**src/rtl/sierpinski_pkg.sv**
```systemverilog
// Shared types, widths and the rule-90 update for the Sierpinski row generator.
package sierpinski_pkg;

    localparam int ROW_W = 16;
    localparam int VIS_W = 14;

    typedef logic [ROW_W-1:0] row_t;

    localparam row_t DEFAULT_SEED = 16'h0080;

    // Each cell becomes the XOR of its two neighbours; cells beyond the edges read as zero.
    function automatic row_t rule90_next(input row_t cur);
        return {cur[ROW_W-2:0], 1'b0} ^ {1'b0, cur[ROW_W-1:1]};
    endfunction

endpackage

```
**src/rtl/sierpinski_lfsr_rule90_step.sv**
```systemverilog
// Combinational next-row function with a zero guard that falls back to the seed.
module sierpinski_lfsr_rule90_step
    import sierpinski_pkg::*;
#(
    parameter row_t SEED = DEFAULT_SEED
) (
    input  row_t cur_row,
    output row_t next_row,
    output logic zero_hit
);

    row_t raw_next_s;

    // Apply rule 90; an all-zero result would freeze the generator, so reload the seed.
    always_comb begin
        raw_next_s = rule90_next(cur_row);
        zero_hit   = 1'b0;
        next_row   = raw_next_s;
        if (raw_next_s == 16'h0000) begin
            zero_hit = 1'b1;
            next_row = SEED;
        end else begin
            zero_hit = 1'b0;
            next_row = raw_next_s;
        end
    end

endmodule

```
**src/rtl/sierpinski_lfsr.sv**
```systemverilog
// Free-running rule-90 Sierpinski row generator; one new row per clock, middle 14 cells visible.
module sierpinski_lfsr
    import sierpinski_pkg::*;
#(
    parameter row_t SEED        = DEFAULT_SEED,
    parameter int   RESEED_ROWS = 0
) (
    input  logic             clk,
    input  logic             rst_n,
    output logic [VIS_W-1:0] lfsr_out
);

    localparam int GEN_W = (RESEED_ROWS > 0) ? $clog2(RESEED_ROWS + 1) : 1;
    localparam logic [GEN_W-1:0] GEN_LAST = (RESEED_ROWS > 0) ? GEN_W'(RESEED_ROWS - 1) : '0;

    // An all-zero seed can never produce a visible pattern.
    if (SEED == 16'h0000) begin : g_seed_check
        $error("sierpinski_lfsr: SEED must be nonzero");
    end

    row_t             row_r;
    row_t             row_nxt_s;
    row_t             step_row_s;
    logic             zero_hit_s;
    logic             reseed_s;
    logic [GEN_W-1:0] gen_r;
    logic [GEN_W-1:0] gen_nxt_s;

    sierpinski_lfsr_rule90_step #(
        .SEED(SEED)
    ) u_step (
        .cur_row (row_r),
        .next_row(step_row_s),
        .zero_hit(zero_hit_s)
    );

    // Choose between the rule-90 step and a seed reload; any reload restarts the generation count.
    always_comb begin
        reseed_s  = 1'b0;
        row_nxt_s = step_row_s;
        gen_nxt_s = gen_r;
        if (RESEED_ROWS != 0) begin
            if (gen_r == GEN_LAST) begin
                reseed_s = 1'b1;
            end else begin
                reseed_s = 1'b0;
            end
        end else begin
            reseed_s = 1'b0;
        end

        if (reseed_s || zero_hit_s) begin
            row_nxt_s = SEED;
            gen_nxt_s = '0;
        end else if (RESEED_ROWS != 0) begin
            row_nxt_s = step_row_s;
            gen_nxt_s = gen_r + GEN_W'(1);
        end else begin
            row_nxt_s = step_row_s;
            gen_nxt_s = '0;
        end
    end

    // Row and generation state; reset (active high on rst_n) forces the seed immediately.
    always_ff @(posedge clk or posedge rst_n) begin
        if (rst_n) begin
            row_r <= SEED;
            gen_r <= '0;
        end else begin
            row_r <= row_nxt_s;
            gen_r <= gen_nxt_s;
        end
    end

    assign lfsr_out = row_r[VIS_W:1];

endmodule

```
**config.mk**
```make
export PLATFORM = ihp-sg13g2
export DESIGN_NAME = sierpinski_lfsr
export DESIGN_NICKNAME = d
export VERILOG_FILES = /design/src/rtl/sierpinski_pkg.sv /design/src/rtl/sierpinski_lfsr_rule90_step.sv /design/src/rtl/sierpinski_lfsr.sv
export SDC_FILE = /design/constraint.sdc
export NUM_CORES = 1
export LEC_CHECK = 0
export BUFFER_PORTS_ARGS = -buffer_cell sg13g2_buf_4
export CAP_MARGIN = 20
export CORE_AREA = 20 20 83 86
export DETAILED_ROUTE_END_ITERATION = 16
export DIE_AREA = 0 0 103 106
export SYNTH_ARGS = -nofsm -noshare
export SYNTH_HDL_FRONTEND = slang
export SYNTH_SLANG_ARGS = --single-unit
```
**constraint.sdc**
```tcl
create_clock -name clk -period 1.4 [get_ports clk]
set_clock_uncertainty 0.05 [all_clocks]
set_input_delay 0.07 -clock clk [delete_from_list [all_inputs] [get_ports clk]]
set_output_delay 0.07 -clock clk [all_outputs]
set_load 0.1 [all_outputs]
```
==> results of run 1 <==
## placed cells by master, fill, tap and decap left out, types with 3 or more instances in the layout
cell type,n
dfrbpq_1,16
buf_4,15
xor2_1,12
buf_2,5
nor2_1,3
and2_1,3
a21oi_1,3
## Yosys cell counts
cell type / number / area [sq um]
a21oi_1: 3 / 27.2
a22oi_1: 1 / 10.8
and2_1: 3 / 27.2
and4_1: 1 / 14.5
buf_1: 14 / 102
dfrbpq_1: 16 / 784
inv_1: 2 / 10.9
nor2_1: 3 / 21.8
nor2b_1: 1 / 9.07
nor2b_2: 1 / 12.7
nor3_1: 2 / 18.1
nor4_1: 1 / 10.9
nor4_2: 2 / 43.5
or2_1: 1 / 9.07
xnor2_1: 1 / 14.5
xor2_1: 12 / 174
## area by class of cell
| type | count | area share, % |
|---|---|---|
| Timing Repair Buffer | 17 | 15.8 |
| Clock buffer | 5 | 3.09 |
| Sequential cell | 16 | 53.5 |
| Inverter | 2 | 0.743 |
| Multi-Input combinational cell | 32 | 26.9 |
## routing by layer
layer / GRT usage, % / share of wire (%)
Metal5: 0 / 0
Metal4: 0 / 0.16
Metal3: 4.90 / 53
Metal2: 5.93 / 47
## metrics by stage
stage	total power (W)	setup WS (ns)	hold WS (ns)
floorplan	0.000620	0.601	0.166
global placement	0.000624	0.543	0.184
detailed placement	0.000624	0.510	0.182
CTS	0.000780	0.499	0.119
global route	0.000799	0.458	0.108
finish	0.000775	0.512	0.120
## critical path: cells and delay by family (launching register included)
kind	cells	cell delay [ns]
flip-flops	1	0.26
AND/OR/NAND/NOR	3	0.38
AO/OA/AOI/OAI	1	0.08
## where the power goes
part / switching, W / internal (W)
logic: 0.00000597 / 0.00000227
clock network: 0.0000882 / 0.0000704
registers: 0 / 0.000608
## kinds of logic (layout without fill, tap and decap cells)
| group | count (synthesis) | after routing | share of synthesized area (%) |
|---|---|---|---|
| xor gates and xnor gates | 13 | 13 | 14.6 |
| AOI/OAI and AO/OA | 4 | 4 | 2.95 |
| buffers and inverters | 16 | 24 | 8.72 |
| and+or+nand+nor | 15 | 15 | 12.9 |
| DFF | 16 | 16 | 60.8 |
## worst paths after layout
kind / slack [ns] / cells past startpoint / to
setup / recovery: 0.51 / 4 / row_r[7]
setup reg to reg: 0.51 / 4 / row_r[7]
max in group asynchronous: 0.91 / 3 / row_r[12]
hold / removal: 0.12 / 2 / row_r[3]
hold reg to reg: 0.19 / 0 / row_r[15]
min in group clk: 0.19 / 0 / row_r[15]
==> impl_metrics.env, run 1 <==
export IMPL_dp_cells=67
export IMPL_syn_inst=64
export IMPL_period_share_pct=63.4
export IMPL_worstMarginPinSlew_ns=0.196
export IMPL_tns_ns=0
export IMPL_largest_reg_flops=16
export IMPL_clockBufferDepth=2
export IMPL_drtIter0Drc=15
export IMPL_groute_usage_overall_pct=2.68
export IMPL_rsz0062_at_grt="no"
export IMPL_setup_viol=0
export IMPL_regMostFlops="row_r"
export IMPL_startpoint_type="flip-flop"
export IMPL_drc=0
export IMPL_syn2layout_area_growth_pct=13.6
export IMPL_relSlewSlack_pct=92.2
export IMPL_worstSetupStartpoint="row_r[6]"
export IMPL_path_cells="and4_1 -> nor2_1 -> nor4_2 -> a21oi_1"
export IMPL_min_path_type="in -> async"
export IMPL_yosysSeqAreaShare_pct=60.8
export IMPL_antenna_found_initial=0
export IMPL_viasPerCell=5.82
export IMPL_path_max_fanout=5
export IMPL_dr_total_vias=419
export IMPL_critical_path_class="reg -> reg"
export IMPL_grt_start_max_net_pins=8
export IMPL_ios=16
export IMPL_port_buffers=15
export IMPL_gp_congestion=0.490
export IMPL_dpl_cell_area_sq_um=1420
export IMPL_critPathMaxStageDelay_ns=0.26
export IMPL_root_buffer="buf_2"
export IMPL_clock_latency_ns=0.17
export IMPL_n_antenna_cell=0
export IMPL_rows=16
export IMPL_fp_dieH_microns=106
export IMPL_wl_microns=1820
export IMPL_drv_fanout=0
export IMPL_grt_pass1_vias=465
export IMPL_cts_tree="built"
export IMPL_post_cts_setup_buffers=0
export IMPL_cp_required_ns=1.40
export IMPL_fmax_mhz=1130
export IMPL_wl_per_cell_microns=25.3
export IMPL_syn_area_sq_um=1290
export IMPL_slew_viol_final=0
export IMPL_final_cell_area_sq_um=1470
export IMPL_p_leak_nw=152
export IMPL_avgSynthCellArea_sq_um=20.2
export IMPL_fp_coreArea_sq_um=3770
export IMPL_die_w_microns=103
export IMPL_die_area_sq_um=10900
export IMPL_fin_cells=72
export IMPL_drive_gt1_share_pct=31.9
export IMPL_power_density_nw_per_um2=529
export IMPL_nNetsFinal=76
export IMPL_vdd_drop_max_mv=3.83
export IMPL_yosys_warnings=1
export IMPL_seq_area_sq_um=784
export IMPL_clk_pin_slew_worst_paths_ns=0.05
export IMPL_dr_wl_metal3_microns=960
export IMPL_fill_cells=239
export IMPL_crit_slowest_cell="dfrbpq_1"
export IMPL_cts_resized=0
export IMPL_post_dp_hpwl_microns=1440
export IMPL_n_tap_cell=0
export IMPL_ys_types=16
export IMPL_period_minus_slack_ns=0.888
export IMPL_first_pass_iters=4
export IMPL_dr_wl_metal4_microns=3
export IMPL_multi_input_area_sq_um=394
export IMPL_drtAntennaViolNets=0
export IMPL_reg_largest_list="row_r x16"
export IMPL_synth_seq_cells=16
export IMPL_holdBufCountCts=0
export IMPL_grt_pass1_wl_microns=2940
export IMPL_worstPathArrival_ns=0.89
export IMPL_overflow=0
export IMPL_cts_sinks=16
export IMPL_cts_made_buffers=5
export IMPL_hold_viol_final=0
export IMPL_status="finished clean"
export IMPL_initial_core_util_pct=34.2
export IMPL_drv_cap=0
export IMPL_htree_levels=2
export IMPL_end_kind="flip-flop"
export IMPL_wl_metal2_microns=858
export IMPL_postLayoutCoreUtil_pct=38.8
export IMPL_r2r_start="row_r[6]"
export IMPL_syn_nets=66
Power figures use the tool's default switching activity.
==> run 2, diff against run 1 <==
==> constraint.sdc (replaced) <==
create_clock -name clk -period 0.8 [get_ports clk]
set_clock_uncertainty 0.05 [all_clocks]
set_input_delay 0.04 -clock clk [delete_from_list [all_inputs] [get_ports clk]]
set_output_delay 0.04 -clock clk [all_outputs]
set_load 0.1 [all_outputs]
==> run 2 against run 1 <==
Compared with the run above:
- sequential power grew 76%
- core utilization grew 6.3 points
- fmax grew 12%
- via count grew 15%
- hold slack gained 0.0034 ns
- final cell count grew 22%
- first-iteration DRC count shrank 27%
- largest power group unchanged
- highest routed layer unchanged
==> impl_metrics.env, run 2 (synthesized netlist as in run 1, its figures left out) <==
export IMPL_groute_usage_overall_pct=3.07
export IMPL_drc=0
export IMPL_critical_path_class="reg -> reg"
export IMPL_period_share_pct=99.3
export IMPL_reg_largest_list="row_r x16"
export IMPL_die_w_microns=103
export IMPL_final_common_cell="buf_1"
export IMPL_path_max_fanout=3
export IMPL_wl_microns=2060
export IMPL_initial_core_util_pct=34.2
export IMPL_layout_common_cells="15 x buf_1, 12 x xor2_1, 9 x buf_8"
export IMPL_postLayoutCoreUtil_pct=45.1
export IMPL_grt_pass1_vias=535
export IMPL_cp_required_ns=0.80
export IMPL_p_leak_nw=144
export IMPL_relSlewSlack_pct=94.2
export IMPL_drv_cap=0
export IMPL_crit_slowest_cell="dfrbpq_2"
export IMPL_status="finished clean"
export IMPL_fmax_mhz=1260
export IMPL_multi_input_area_sq_um=412
export IMPL_die_area_sq_um=10900
export IMPL_vdd_drop_max_mv=4.22
export IMPL_nNetsFinal=92
export IMPL_worstPathArrival_ns=0.80
export IMPL_min_path_type="in -> async"
export IMPL_fp_coreArea_sq_um=3770
export IMPL_period_minus_slack_ns=0.794
export IMPL_port_buffers=15
export IMPL_fill_cells=223
export IMPL_rows=16
export IMPL_fin_cells=88
export IMPL_startpoint_type="flip-flop"
export IMPL_overflow=0
export IMPL_seq_area_sq_um=798
export IMPL_holdBufCountCts=0
export IMPL_clk_pin_slew_worst_paths_ns=0.04
export IMPL_setup_viol=0
export IMPL_dp_cells=82
export IMPL_critPathMaxStageDelay_ns=0.20
export IMPL_syn2layout_area_growth_pct=31.9
export IMPL_slew_viol_final=0
export IMPL_path_cells="and4_1 -> nor2_2 -> nor4_2 -> a21oi_1"
export IMPL_cts_tree="built"
export IMPL_rsz0062_at_grt="yes"
export IMPL_wl_per_cell_microns=23.4
export IMPL_cts_sinks=16
export IMPL_largest_reg_flops=16
export IMPL_htree_levels=2
export IMPL_drv_fanout=0
export IMPL_grt_pass1_wl_microns=3410
export IMPL_gp_congestion=0.485
export IMPL_drtAntennaViolNets=0
export IMPL_root_buffer="buf_2"
export IMPL_grt_start_max_net_pins=9
export IMPL_first_pass_iters=4
export IMPL_power_density_nw_per_um2=799
export IMPL_antenna_found_initial=0
export IMPL_regMostFlops="row_r"
export IMPL_final_cell_area_sq_um=1700
export IMPL_drtIter0Drc=11
export IMPL_hold_viol_final=0
export IMPL_cts_made_buffers=5
export IMPL_fp_dieH_microns=106
export IMPL_worstMarginPinSlew_ns=0.145
export IMPL_n_tap_cell=0
export IMPL_viasPerCell=5.47
export IMPL_drive_gt1_share_pct=42.0
export IMPL_dpl_cell_area_sq_um=1530
export IMPL_clockBufferDepth=2
export IMPL_n_antenna_cell=0
export IMPL_post_dp_hpwl_microns=1660
export IMPL_crit_family="simple AND/OR/NAND/NOR gates"
export IMPL_clock_latency_ns=0.17
export IMPL_end_kind="flip-flop"
export IMPL_ios=16
export IMPL_cp_buffers_inverters=0
export IMPL_dr_total_vias=481
run 2: cell count changes in the layout (fill, tap and decap cells not counted), sizes merged:
cell,before,now
buf,22,38
run 2: worst paths after layout:
| check | startpoint | endpoint | slack, ns | cells after the start |
|---|---|---|---|---|
| min in group clk | row_r[10] | row_r[9] | 0.25 | 1 |
| max | row_r[6] | row_r[7] | 0.006 | 4 |
| max reg2reg | row_r[6] | row_r[7] | 0.006 | 4 |
| min | rst_n | row_r[2] | 0.12 | 2 |
| min reg2reg | row_r[10] | row_r[9] | 0.25 | 1 |
| max in group asynchronous | rst_n | row_r[15] | 0.37 | 3 |
run 2: stage by stage:
| stage | hold WS (ns) | setup slack (ns) | total power, W | TNS (ns) |
|---|---|---|---|---|
| finish | 0.123 | 0.00590 | 0.00136 | 0 |
| global route | 0.120 | -0.0443 | 0.00140 | -0.0443 |
| CTS | 0.116 | 0.000150 | 0.00137 | 0 |
| detailed placement | 0.224 | -0.00934 | 0.00109 | -0.00934 |
| global placement | 0.226 | 0.00283 | 0.00109 | 0 |
| floorplan | 0.166 | 0.00106 | 0.00108 | 0 |
run 2: report_power, final:
part / total [W] / switching, W / internal [W]
clock: 0.000276 / 0.000153 / 0.000123
combinational: 0.0000149 / 0.0000105 / 0.00000448
sequential: 0.00107 / 0 / 0.00107
total: 0.00136 / 0.000163 / 0.00120
run 2: per-layer routing:
| metal | vias up | global-route usage (%) | routed length, microns |
|---|---|---|---|
| Metal1 | 256 | - | - |
| Metal2 | 223 | 7.45 | 1020 |
| Metal3 | 2 | 5.17 | 1020 |
| Metal4 | 0 | 0 | 13 |
| Metal5 | - | 0 | 0 |
run 2: timing repair:
item                       CTS  global route
setup buffers                0             1
pin swaps                    2             2
gates resized for setup     10            12
setup endpoints to repair    4            10
run 2: area by class of cell:
cell class / instances / area share, %
Clock buffer: 5 / 2.67
Inverter: 2 / 0.640
Multi-Input combinational cell: 32 / 24.2
Sequential cell: 16 / 46.9
Timing Repair Buffer: 33 / 25.6
==> run 3, diff against run 2 <==
--- a/config.mk
+++ b/config.mk
@@ -8,6 +8,7 @@
 export BUFFER_PORTS_ARGS = -buffer_cell sg13g2_buf_4
 export CAP_MARGIN = 20
 export CORE_AREA = 20 20 83 86
+export CTS_BUF_LIST = sg13g2_buf_8
 export DETAILED_ROUTE_END_ITERATION = 16
 export DIE_AREA = 0 0 103 106
 export SYNTH_ARGS = -nofsm -noshare
==> run 3 against run 2 <==
Compared with the run above:
- the flow now finishes with violations (setup timing)
- combinational power is essentially flat
- fmax down 0.91%
- hold slack improved by 0.032 ns
- final area shrank 0.53%
==> impl_metrics.env, run 3 (synthesized netlist as in run 1, its figures left out) <==
export IMPL_slew_viol_final=0
export IMPL_drv_cap=0
export IMPL_groute_usage_overall_pct=3.31
export IMPL_antenna_found_initial=0
export IMPL_drc=0
export IMPL_gp_congestion=0.485
export IMPL_regMostFlops="row_r"
export IMPL_clk_pin_slew_worst_paths_ns=0.02
export IMPL_status="finished, violations left"
export IMPL_p_total_w=0.00175
export IMPL_drtIter0Drc=14
export IMPL_fp_dieH_microns=106
export IMPL_min_path_type="in -> async"
export IMPL_reg_largest_list="row_r x16"
export IMPL_top_layer="Metal4"
export IMPL_largest_reg_flops=16
export IMPL_initial_core_util_pct=34.2
export IMPL_post_dp_hpwl_microns=1660
export IMPL_wl_microns=2110
export IMPL_wl_metal2_microns=1090
export IMPL_cts_tree="built"
export IMPL_clockBufferDepth=2
export IMPL_startpoint_type="flip-flop"
export IMPL_path_max_fanout=3
export IMPL_tns_ns=-0.00142
export IMPL_port_buffers=15
export IMPL_vdd_drop_max_mv=5.35
export IMPL_nNetsFinal=91
export IMPL_dr_wl_metal3_microns=988
export IMPL_drv_fanout=0
export IMPL_drive_gt1_share_pct=35.6
export IMPL_grt_start_max_net_pins=9
export IMPL_fp_coreArea_sq_um=3770
export IMPL_cts_sinks=16
export IMPL_fin_ws_ns=-0.00142
export IMPL_period_minus_slack_ns=0.801
export IMPL_grt_pass1_wl_microns=3510
export IMPL_viasPerCell=5.44
export IMPL_cts_made_buffers=5
export IMPL_overflow=0
export IMPL_rows=16
export IMPL_power_density_nw_per_um2=1040
export IMPL_hold_viol_final=0
export IMPL_syn2layout_area_growth_pct=31.2
export IMPL_first_pass_iters=2
export IMPL_layout_common_cells="16 x buf_1, 13 x buf_4, 12 x xor2_1, 12 x dfrbpq_1, 7 x buf_8"
export IMPL_dr_wl_metal4_microns=25
export IMPL_rsz0062_at_grt="yes"
export IMPL_end_kind="flip-flop"
export IMPL_die_area_sq_um=10900
export IMPL_cp_required_ns=0.76
export IMPL_p_leak_nw=144
export IMPL_postLayoutCoreUtil_pct=44.9
export IMPL_setup_viol=1
export IMPL_die_w_microns=103
export IMPL_ios=16
export IMPL_grt_pass1_vias=526
export IMPL_dr_total_vias=473
export IMPL_hold_ws_ns=0.156
export IMPL_clock_latency_ns=0.14
export IMPL_n_antenna_cell=0
export IMPL_drtAntennaViolNets=0
export IMPL_failed_checks="setup timing"
export IMPL_root_buffer="buf_8"
export IMPL_htree_levels=2
export IMPL_relSlewSlack_pct=94.4
export IMPL_worstMarginPinSlew_ns=0.140
export IMPL_wl_per_cell_microns=24.2
export IMPL_period_share_pct=100
export IMPL_final_common_cell="buf_1"
export IMPL_worstPathArrival_ns=0.77
export IMPL_fmax_mhz=1250
export IMPL_critical_path_class="reg -> reg"
export IMPL_n_tap_cell=0
run 3: cell count changes in the layout (fill, tap and decap cells not counted), sizes merged:
cell	delta
buf	-1
run 3: per-layer routing:
metal   global-route usage (%)  up-vias
Metal4                       0        0
Metal1                       -      255
Metal5                       0        -
Metal2                    8.51      212
Metal3                    5.23        6
run 3: critical path, stage by stage, from the launching register on:
cell	delay [ns]
dfrbpq_1	0.20
and4_1	0.17
nor2_2	0.04
nor4_2	0.14
a21oi_1	0.08
run 3: path summary, 6_finish.rpt:
path | from | endpoint | slack, ns | cells past startpoint
min | rst_n | row_r[0] | 0.16 | 2
min in group clk | row_r[0] | row_r[1] | 0.24 | 1
min reg2reg | row_r[0] | row_r[1] | 0.24 | 1
max in group asynchronous | rst_n | row_r[12] | 0.34 | 3
max | row_r[4] | row_r[7] | -0.001 | 4
max reg2reg | row_r[4] | row_r[7] | -0.001 | 4
run 3: area by class of cell:
cell class	instances	area [sq um]
repair buffers	32	361
fillers	223	2080
flip-flops and latches	16	791
multi-input cells	32	412
inverters	2	10.9
clock buffers	5	118
run 3: through the flow:
stage          setup slack, ns  instances  cell area, sq um
2_1_floorplan          0.00106         64              1290
3_3_place_gp           0.00283         82              1530
3_5_place_dp          -0.00934         82              1530
4_1_cts                0.00164         87              1660
5_1_grt                -0.0453         87              1690
6_report              -0.00142         87              1690
run 3: what timing repair did:
action / CTS / global route
hold buffers: 0 / 0
resized for setup: 5 / 4
pin swaps: 2 / 2
setup buffers: 0 / 0
endpoints found under the setup margin: 1 / 3
run 3: where the power goes:
| group | internal [W] | total (W) | switching [W] |
|---|---|---|---|
| combinational | 0.00000448 | 0.0000148 | 0.0000103 |
| sequential | 0.00107 | 0.00107 | 0 |
| clock | 0.000458 | 0.000669 | 0.000211 |
